==> config.mk <==
export PLATFORM = asap7
export DESIGN_NAME = pc_mt_sched
export DESIGN_NICKNAME = d
export VERILOG_FILES = /design/src/rtl/pc_mt_sched.sv
export SDC_FILE = /design/constraint.sdc
export NUM_CORES = 1
export LEC_CHECK = 0
export BUFFER_PORTS_ARGS = -buffer_cell BUFx3_ASAP7_75t_R
export CAP_MARGIN = 20
export CORE_UTILIZATION = 46
export CORNER = TC
export DETAILED_ROUTE_END_ITERATION = 16
export GPL_ROUTABILITY_DRIVEN = 0
export GPL_TIMING_DRIVEN = 1
export MAX_ROUTING_LAYER = M5
export SYNTH_ARGS = -nofsm -noshare
export SYNTH_HDL_FRONTEND = slang
export SYNTH_SLANG_ARGS = --single-unit
==> constraint.sdc <==
# times in ps, capacitances in fF
create_clock -name clk -period 1035 [get_ports clk]
set_input_delay 103.5 -clock clk [delete_from_list [all_inputs] [get_ports clk]]
set_output_delay 103.5 -clock clk [all_outputs]
set_load 10 [all_outputs]
==> src/rtl/pc_mt_sched.sv <==
// Multithreaded fetch-PC scheduler: one PC per hardware thread, round-robin selection
// over enabled threads that are not waiting on a branch, one registered fetch per cycle.
module pc_mt_sched #(
    parameter int              XLEN     = 32,
    parameter int              NTHREADS = 8,
    parameter int              TID_W    = $clog2(NTHREADS),
    parameter logic [XLEN-1:0] RESET_PC = '0,
    parameter int              PC_STEP  = 4
) (
    input  logic                clk,
    input  logic                rst,
    input  logic                stall_i,
    input  logic [NTHREADS-1:0] thread_en_i,
    input  logic                br_issue_i,
    input  logic [TID_W-1:0]    br_issue_tid_i,
    input  logic                br_res_valid_i,
    input  logic [TID_W-1:0]    br_res_tid_i,
    input  logic                br_res_taken_i,
    input  logic [XLEN-1:0]     br_res_pc_i,
    output logic                br_res_ack_o,
    output logic [XLEN-1:0]     pc_o,
    output logic [TID_W-1:0]    tid_o,
    output logic                valid_o,
    output logic [NTHREADS-1:0] blocked_o
);

    logic [XLEN-1:0]     pcTbl_q [NTHREADS];
    logic [XLEN-1:0]     pcTbl_d [NTHREADS];
    logic [NTHREADS-1:0] blocked_q;
    logic [NTHREADS-1:0] blocked_d;
    logic [TID_W-1:0]    rrPtr_q;
    logic [XLEN-1:0]     pcOut_q;
    logic [TID_W-1:0]    tidOut_q;
    logic                validOut_q;

    logic [NTHREADS-1:0] elig;
    logic [TID_W-1:0]    selTid;
    logic [TID_W-1:0]    probeTid;
    logic                selFound;
    logic                advance;
    logic                resAccept;

    assign elig         = thread_en_i & ~blocked_q;
    assign resAccept    = br_res_valid_i & blocked_q[br_res_tid_i];
    assign advance      = ~stall_i & selFound;
    assign br_res_ack_o = resAccept;
    assign pc_o         = pcOut_q;
    assign tid_o        = tidOut_q;
    assign valid_o      = validOut_q;
    assign blocked_o    = blocked_q;

    // Offset NTHREADS truncates to rrPtr itself, so the last-served thread is tried last.
    always_comb begin
        selTid   = '0;
        probeTid = '0;
        selFound = 1'b0;
        for (int k = 1; k <= NTHREADS; k++) begin
            probeTid = rrPtr_q + TID_W'(k);
            if (!selFound && elig[probeTid]) begin
                selTid   = probeTid;
                selFound = 1'b1;
            end
        end
    end

    // Resolution clears before issue sets, so a same-thread pair leaves the thread blocked.
    always_comb begin
        blocked_d = blocked_q;
        pcTbl_d   = pcTbl_q;
        if (resAccept) begin
            blocked_d[br_res_tid_i] = 1'b0;
            if (br_res_taken_i) begin
                pcTbl_d[br_res_tid_i] = br_res_pc_i;
            end
        end
        if (br_issue_i) begin
            blocked_d[br_issue_tid_i] = 1'b1;
        end
        if (advance) begin
            pcTbl_d[selTid] = pcTbl_q[selTid] + XLEN'(PC_STEP);
        end
    end

    always_ff @(posedge clk) begin
        if (!rst) begin
            for (int i = 0; i < NTHREADS; i++) begin
                pcTbl_q[i] <= RESET_PC;
            end
            blocked_q  <= '0;
            rrPtr_q    <= TID_W'(NTHREADS - 1);
            pcOut_q    <= RESET_PC;
            tidOut_q   <= '0;
            validOut_q <= 1'b0;
        end else begin
            pcTbl_q   <= pcTbl_d;
            blocked_q <= blocked_d;
            if (!stall_i) begin
                validOut_q <= selFound;
                if (selFound) begin
                    pcOut_q  <= pcTbl_q[selTid];
                    tidOut_q <= selTid;
                    rrPtr_q  <= selTid;
                end
            end
        end
    end

endmodule

==> results of run 1 <==
[cells by family after synthesis]
family                    Yosys count  synth area share
and+or+nand+nor                   844             0.254
buffers and inverters             349            0.0796
DFF                               303             0.288
xor gates and xnor gates           21            0.0110
AOI/OAI and AO/OA                 914             0.367
[through the flow]
stage          utilization  hold WS (ps)
6_report             0.474          41.3
5_1_grt              0.474          39.8
4_1_cts              0.474          36.6
3_5_place_dp         0.462          58.5
3_3_place_gp         0.462          58.5
2_1_floorplan            -          56.4
[synth_stat cells, drive strengths merged, types with 25 or more instances]
master	instances
OA211	313
AND3	64
NAND2	214
OR2	50
DFFHQN	303
INV	89
AO221	106
AND2	174
AOI21	32
AOI221	35
OR4	35
AO21	172
OR3	71
BUF	260
NOR2	183
AND4	25
OA21	130
AOI211	51
[registers in the layout, indices dropped and copies added (netlist names)]
name       cells
pcTbl_q      256
pc_o          32
blocked_o      8
rrPtr_q        3
tid_o          3
valid_o        1
[worst reg2reg max path, stage delays in order (launching register included)]
cell      delay [ps]
DFFHQNx1         123
XNOR2x2           75
AOI211x1          35
AOI211x1          41
OR2x6             35
OR3x1             23
OR2x2             48
BUFx3             58
OAI21x1           22
BUFx10            39
AND2x2           140
OA33x2            44
NAND3x1           77
AND2x2            54
AND4x2            50
NAND3x1           52
OA211x2           58
[worst paths after layout]
path	to	slack (ps)	depth (start not counted)	from
max reg2reg	pcTbl_q[91]$_SDFF_PN0_	53	16	rrPtr_q[1]$_SDFFE_PN1P_
min	blocked_o[0]$_SDFF_PN0_	41	3	br_issue_tid_i[1]
max	pcTbl_q[91]$_SDFF_PN0_	53	16	rrPtr_q[1]$_SDFFE_PN1P_
min reg2reg	tid_o[2]$_SDFFE_PN0P_	58	1	tid_o[2]$_SDFFE_PN0P_
[routing by layer]
layer / vias up / share of wire / track usage
M7: - / 0 / -
M6: 0 / 0 / -
M5: 0 / 0.023 / 0.0178
M4: 177 / 0.12 / 0.0306
M3: 2005 / 0.49 / 0.282
M2: 13677 / 0.37 / 0.331
M1: 8729 / - / -
[layout make-up]
class	instances	area, um^2	share of cell area
Clock buffer	29	7.28	0.0232
Tap cell	238	6.94	0.0221
Sequential cell	303	88.4	0.282
Clock inverter	3	0.321	0.00102
Multi-Input combinational cell	1779	194	0.618
Inverter	89	3.92	0.0125
Timing Repair Buffer	135	12.8	0.0408
==> run_results.csv, run 1 <==
group,metric,value,unit
final_layout,stdcell_area,313,um^2
sta,setup_viol_count_final,0,
logic_synthesis,ys.flop_type,"DFFHQNx1",
logic_synthesis,yosysWarningCount,1,
route,dr_wl_m3,4470,um
clock_tree,numClockSinks,303,
clock_tree,htree_levels,1,
global_routing,grt_pass1_wl,13100,um
run,maxCapViolCount,0,
sta,tns,0,ps
die,io_pins,97,
route,ant_nets,0,
sta,slew_headroom,0.163,
die,floorplan.rows,95,
route,dr_wl_m4,1090,um
route,drcViolationCount,0,
sta,max_clock_freq,1.02,GHz
logic_synthesis,synth.yosys.seq_area_share,0.288,
logic_synthesis,synthTopCellsByArea,"DFFHQNx1 (29%), OA211x2 (12%), NAND2x1 (6.0%)",
die,start_util,0.464,
worst_setup_path,path_buf_inv,2,
clock_tree,post-cts-setup-buffers,0,
clock_tree,holdBufCountCts,0,
worst_setup_path,slowest_delay,123,ps
final_layout,final_common_cell,"OA211x2",
die,die_w,27.8,um
clock_tree,clockBufferDepth,3,
worst_setup_path,end_kind,"flip-flop",
worst_setup_path,crit_family,"simple AND/OR/NAND/NOR gates",
global_routing,overflow,0,
place,dpl_cell_area,305,um^2
logic_synthesis,synthDistinctLibCells,53,
sta,period_minus_slack,982,ps
route,wl_m2,3360,um
clock_tree,clk_pin_slew,15,ps
route,drtPass1Iterations,5,
final_layout,drive_gt1_frac,0.395,
logic_synthesis,syn_inst,2431,
sta,hold_viol_final,0,
die,die-area,774,um^2
global_routing,grt_max_degree,137,
sta,slew_viol_final,0,
worst_setup_path,crit_required,1120,ps
final_layout,stdcell_count,2576,
clock_tree,clk_latency,93,ps
clock_tree,clockRootBuffer,"BUFx8",
final_layout,fill_cells,3343,
place,pre_cts_slack,115,ps
logic_synthesis,async_flop_share,0,
place,io_buffers,96,
worst_setup_path,path_cells,"XNOR2x2 -> AOI211x1 -> AOI211x1 -> OR2x6 -> OR3x1 -> OR2x2 -> BUFx3 -> OAI21x1 -> BUFx10 -> AND2x2 -> OA33x2 -> NAND3x1 -> AND2x2 -> AND4x2 -> NAND3x1 -> OA211x2",
global_routing,grt_pass1_vias,21086,
route,routed_wl,9120,um
clock_tree,cts_tree,"built",
sta,fin_crit_sh,0.949,
route,vias_per_cell,9.55,
sta,tightest_slew,268,ps
place,post-dp-hpwl,5500,um
sta,setup_slack,53.2,ps
final_layout,nNetsFinal,2379,
global_routing,grt_usage,0.178,
route,wire_per_inst,3.54,um
outcome,status,"complete, no violations",
logic_synthesis,netlist_area,307,um^2
worst_setup_path,crit_slowest_cell,"DFFHQNx1",
min_path,hp-class,"in -> reg",
worst_setup_path,crit_type,"reg -> reg",
logic_synthesis,ys_ff_latch,303,
worst_setup_path,crit_fanout,103,
clock_tree,cts_buffers,19,
worst_setup_path,worstPathArrival,1067,ps
route,route.vias.total,24588,
logic_synthesis,yosys.area.top_type,"DFFHQNx1",
logic_synthesis,syn_avg_cell_area,0.126,um^2
die,fp.dieH,27.8,um
route,dr.first_iter.drc_count,977,
clock_tree,cts_resized,0,
sta,finClkSkew,11.0,ps
sta,rsz0062_at_grt,"false",
logic_synthesis,syn_nets,2483,
logic_synthesis,yosysTopAreaCellShare,0.288,
final_layout,layout_common_cells,"OA211x2 (313), DFFHQNx1 (303), NAND2x1 (212)",
place,placedCellCount,2543,
final_layout,areaGrowthSynthToFinish,2.23,%
die,core-area,661,um^2
worst_setup_path,critPathLaunchType,"flip-flop",
final_layout,antenna_cells,0,
Power of run 1 is left out: the tool's default activity adds up to more than one toggle a clock period on the data nets, which glitch-free logic cannot reach.
==> run 2: changes to the inputs <==
==> constraint.sdc (replaced) <==
# times in ps, capacitances in fF
create_clock -name clk -period 1200 [get_ports clk]
set_input_delay 120 -clock clk [delete_from_list [all_inputs] [get_ports clk]]
set_output_delay 120 -clock clk [all_outputs]
set_load 10 [all_outputs]
==> run 2 against run 1 <==
Critical path depth decreased by 1; via count increased by 0.58%; wire length decreased by 1.0%; non-clock buffer count decreased by 6; first-iteration DRC count decreased by 6.9%; fmax decreased by 6.2%; critical endpoint is now pcTbl_q[23]$_SDFF_PN0_; worst setup slack improved by 100 ps; register-to-register slack improved by 100 ps; global-route usage decreased by 0.28 points.
==> run_results.csv, run 2 (synthesis gave the netlist of run 1 again) <==
group,metric,value,unit
outcome,status,"complete, no violations",
final_layout,ff_latch_area,88.4,um^2
final_layout,layout_common_cells,"OA211x2 (313), DFFHQNx1 (303), NAND2x1 (212)",
global_routing,grt_pass1_vias,21235,
final_layout,multi_input_area,194,um^2
final_layout,nNetsFinal,2373,
route,route.vias.total,24731,
worst_setup_path,path_cells,"INVx2 -> AOI21x1 -> AOI211x1 -> OR2x6 -> OR3x1 -> OR2x2 -> OA21x2 -> BUFx3 -> AND2x2 -> OA33x2 -> NAND3x1 -> AND5x2 -> AND3x4 -> AND3x1 -> OA221x2",
die,start_util,0.464,
die,core-area,661,um^2
sta,hold_viol_final,0,
global_routing,grt_pass1_wl,13000,um
clock_tree,htree_levels,1,
global_routing,grt_usage,0.175,
route,dr_wl_m3,4490,um
route,wire_per_inst,3.51,um
worst_setup_path,slowest_delay,139,ps
place,placedCellCount,2538,
final_layout,areaGrowthSynthToFinish,2.05,%
global_routing,overflow,0,
final_layout,final_common_cell,"OA211x2",
clock_tree,cts_buffers,19,
sta,rsz0062_at_grt,"false",
worst_setup_path,critPathLaunchType,"flip-flop",
route,wl_m2,3370,um
die,fp.dieH,27.8,um
route,ant_nets,0,
route,vias_per_cell,9.62,
clock_tree,holdBufCountCts,0,
clock_tree,post-cts-setup-buffers,0,
clock_tree,clockBufferDepth,3,
route,dr_wl_m4,1020,um
final_layout,largest_register,"pcTbl_q",
clock_tree,clk_pin_slew,17,ps
worst_setup_path,crit_type,"reg -> reg",
worst_setup_path,crit_fanout,45,
sta,slew_viol_final,0,
clock_tree,clk_latency,94,ps
route,drcViolationCount,0,
final_layout,largest_reg_flops,256,
min_path,hp-class,"reg -> reg",
worst_setup_path,worstPathArrival,1123,ps
global_routing,grt_max_degree,128,
worst_setup_path,end_kind,"flip-flop",
route,routed_wl,9030,um
route,drtPass1Iterations,5,
final_layout,antenna_cells,0,
die,io_pins,97,
clock_tree,clockRootBuffer,"BUFx8",
route,dr.first_iter.drc_count,910,
die,die-area,774,um^2
clock_tree,cts_tree,"built",
sta,max_clock_freq,0.955,GHz
worst_setup_path,crit_required,1276,ps
sta,finClkSkew,12.1,ps
clock_tree,cts_resized,0,
clock_tree,numClockSinks,303,
sta,fin_crit_sh,0.873,
place,io_buffers,96,
final_layout,fill_cells,3303,
final_layout,stdcell_count,2572,
sta,period_minus_slack,1047,ps
sta,setup_viol_count_final,0,
sta,tns,0,ps
final_layout,drive_gt1_frac,0.394,
die,die_w,27.8,um
sta,tightest_slew,252,ps
run,maxCapViolCount,0,
worst_setup_path,crit_slowest_cell,"DFFHQNx1",
sta,slew_headroom,0.211,
place,post-dp-hpwl,5380,um
die,floorplan.rows,95,
## run 2: cell count changes in the layout (fill, tap and decap cells not counted), sizes merged
cell / change
BUF: -4
## run 2: worst paths after layout
| path | startpoint | endpoint | slack (ps) | depth (start not counted) |
|---|---|---|---|---|
| min reg2reg | tid_o[2]$_SDFFE_PN0P_ | tid_o[2]$_SDFFE_PN0P_ | 58 | 1 |
| min | tid_o[2]$_SDFFE_PN0P_ | tid_o[2]$_SDFFE_PN0P_ | 58 | 1 |
| max reg2reg | rrPtr_q[0]$_SDFFE_PN1P_ | pcTbl_q[23]$_SDFF_PN0_ | 153 | 15 |
| max | rrPtr_q[0]$_SDFFE_PN1P_ | pcTbl_q[23]$_SDFF_PN0_ | 153 | 15 |
## run 2: layer usage
metal,part of all wire,track usage
M3,0.50,0.285
M5,0.017,0.0123
M6,0,-
M7,0,-
M4,0.11,0.0259
M2,0.37,0.326
## run 2: critical path: cells and delay by family, from the launching register on
family | cells | cell delay, ps
compound gates | 5 | 280
flops | 1 | 139
buf+inv | 2 | 152
simple gates | 8 | 413
## run 2: final cells by class
type                            instances  share of cell area
Clock inverter                          3             0.00103
Clock buffer                           31              0.0252
Multi-Input combinational cell       1779               0.620
Sequential cell                       303               0.282
Timing Repair Buffer                  129              0.0371
Inverter                               89              0.0125
Tap cell                              238              0.0222
## run 2: per-stage QoR
step | setup slack [ps] | hold slack (ps) | util | area, um^2
2_1_floorplan | 502 | 56.4 | - | 307
4_1_cts | 172 | 53.7 | 0.473 | 313
3_3_place_gp | 190 | 58.9 | 0.461 | 304
3_5_place_dp | 175 | 58.2 | 0.461 | 305
5_1_grt | 128 | 52.6 | 0.473 | 313
6_report | 153 | 57.8 | 0.473 | 313
Power of run 2 is left out for the same reason.
==> run 3: changes to the inputs <==
--- a/config.mk
+++ b/config.mk
@@ -13,6 +13,7 @@
 export GPL_ROUTABILITY_DRIVEN = 0
 export GPL_TIMING_DRIVEN = 1
 export MAX_ROUTING_LAYER = M5
+export SKIP_LAST_GASP = 1
 export SYNTH_ARGS = -nofsm -noshare
 export SYNTH_HDL_FRONTEND = slang
 export SYNTH_SLANG_ARGS = --single-unit
==> constraint.sdc (replaced) <==
# times in ps, capacitances in fF
create_clock -name clk -period 1090 [get_ports clk]
set_input_delay 109 -clock clk [delete_from_list [all_inputs] [get_ports clk]]
set_output_delay 109 -clock clk [all_outputs]
set_load 10 [all_outputs]
==> run 3 against run 2 <==
The run now ends with slew limit unresolved; wire length rose by 0.55%; critical path depth fell by 1; global-route usage rose by 0.14 points; sequential cell count did not move; largest cell class unchanged.
==> run_results.csv, run 3 (synthesis gave the netlist of run 1 again) <==
group,metric,value,unit
clock_tree,clk_latency,95,ps
clock_tree,post-cts-setup-buffers,0,
worst_setup_path,critPathLaunchType,"flip-flop",
clock_tree,cts_tree,"built",
worst_setup_path,end_kind,"flip-flop",
sta,slew_headroom,-0.0838,
global_routing,overflow,0,
die,floorplan.rows,95,
final_layout,antenna_cells,0,
final_layout,largest_reg_flops,256,
route,drcViolationCount,0,
worst_setup_path,crit_fanout,23,
sta,tns,0,ps
final_layout,final_common_cell,"OA211x2",
sta,setup_viol_count_final,0,
sta,max_clock_freq,1.05,GHz
clock_tree,holdBufCountCts,0,
route,route.vias.total,24627,
clock_tree,clockRootBuffer,"BUFx8",
worst_setup_path,r2r_setup_slack,141,ps
worst_setup_path,crit_required,1168,ps
route,drtPass1Iterations,5,
final_layout,layout_common_cells,"OA211x2 (313), DFFHQNx1 (303), NAND2x1 (212)",
clock_tree,numClockSinks,303,
route,dr.first_iter.drc_count,829,
worst_setup_path,slowest_delay,122,ps
die,fp.dieH,27.8,um
worst_setup_path,crit_type,"reg -> reg",
global_routing,grt_max_degree,157,
sta,rsz0062_at_grt,"false",
sta,tightest_slew,347,ps
global_routing,grt_pass1_wl,13100,um
global_routing,grt_usage,0.177,
sta,period_minus_slack,949,ps
die,core-area,661,um^2
final_layout,largest_register,"pcTbl_q",
sta,finClkSkew,10.7,ps
die,start_util,0.464,
worst_setup_path,crit_family,"simple AND/OR/NAND/NOR gates",
outcome,violations,"slew limit",
clock_tree,htree_levels,1,
final_layout,nNetsFinal,2374,
sta,slew_viol_final,46,
die,die_w,27.8,um
worst_setup_path,crit_slowest_cell,"DFFHQNx1",
outcome,status,"finished, violations left",
clock_tree,clockBufferDepth,3,
place,io_buffers,96,
die,die-area,774,um^2
min_path,hp-class,"in -> reg",
sta,fin_crit_sh,0.871,
route,vias_per_cell,9.58,
route,ant_nets,0,
run,maxCapViolCount,0,
clock_tree,clk_pin_slew,16,ps
worst_setup_path,path_buf_inv,0,
worst_setup_path,worstPathArrival,1027,ps
die,io_pins,97,
route,wire_per_inst,3.53,um
final_layout,areaGrowthSynthToFinish,2.02,%
sta,fin_hold_ws,46.8,ps
global_routing,grt_pass1_vias,21194,
worst_setup_path,path_cells,"XNOR2x2 -> AOI211x1 -> AOI211x1 -> OR2x6 -> OR3x1 -> OR2x2 -> AO21x2 -> AO21x1 -> OR3x1 -> AND3x1 -> OR5x1 -> OR4x1 -> NOR2x2 -> OA211x2",
sta,hold_viol_final,0,
final_layout,drive_gt1_frac,0.394,
clock_tree,cts_resized,0,
route,routed_wl,9080,um
place,post-dp-hpwl,5440,um
clock_tree,cts_buffers,19,
==> run 3: final cells by class <==
class / count / area [um^2]
clock buffer: 27 / 7.13
clock inverter: 6 / 0.787
fill: 3357 / 348
inverter: 89 / 3.92
multi-input combinational: 1779 / 194
sequential: 303 / 88.4
tap: 238 / 6.94
timing repair buffer: 130 / 11.8
==> run 3: final timing paths <==
| check | start | to | depth (start not counted) |
|---|---|---|---|
| hold reg to reg | tid_o[0]$_SDFFE_PN0P_ | tid_o[0]$_SDFFE_PN0P_ | 1 |
| setup reg to reg | rrPtr_q[1]$_SDFFE_PN1P_ | pcTbl_q[62]$_SDFF_PN0_ | 14 |
| hold / removal | br_issue_tid_i[1] | blocked_o[0]$_SDFF_PN0_ | 3 |
| setup / recovery | rrPtr_q[1]$_SDFFE_PN1P_ | pcTbl_q[62]$_SDFF_PN0_ | 14 |
==> run 3: metal layers <==
metal	vias up	global-route usage	wire length [um]
M1	8721	-	-
M7	-	-	0
M2	13622	0.327	3300
M3	2114	0.281	4430
M4	170	0.0277	1110
M5	0	0.0201	235
M6	0	-	0
==> run 3: worst min-delay path, stage by stage <==
cell and delay, ps:
BUFx3 16, OR4x1 18, AOI21x1 9
==> run 3: stage by stage <==
step	std cells	setup WS, ps	util	instance area [um^2]
2_1_floorplan	2431	403	-	307
3_3_place_gp	2539	163	0.461	305
3_5_place_dp	2539	156	0.461	305
4_1_cts	2572	155	0.473	313
5_1_grt	2572	122	0.473	313
6_report	2572	141	0.473	313
Power of run 3 is left out for the same reason.
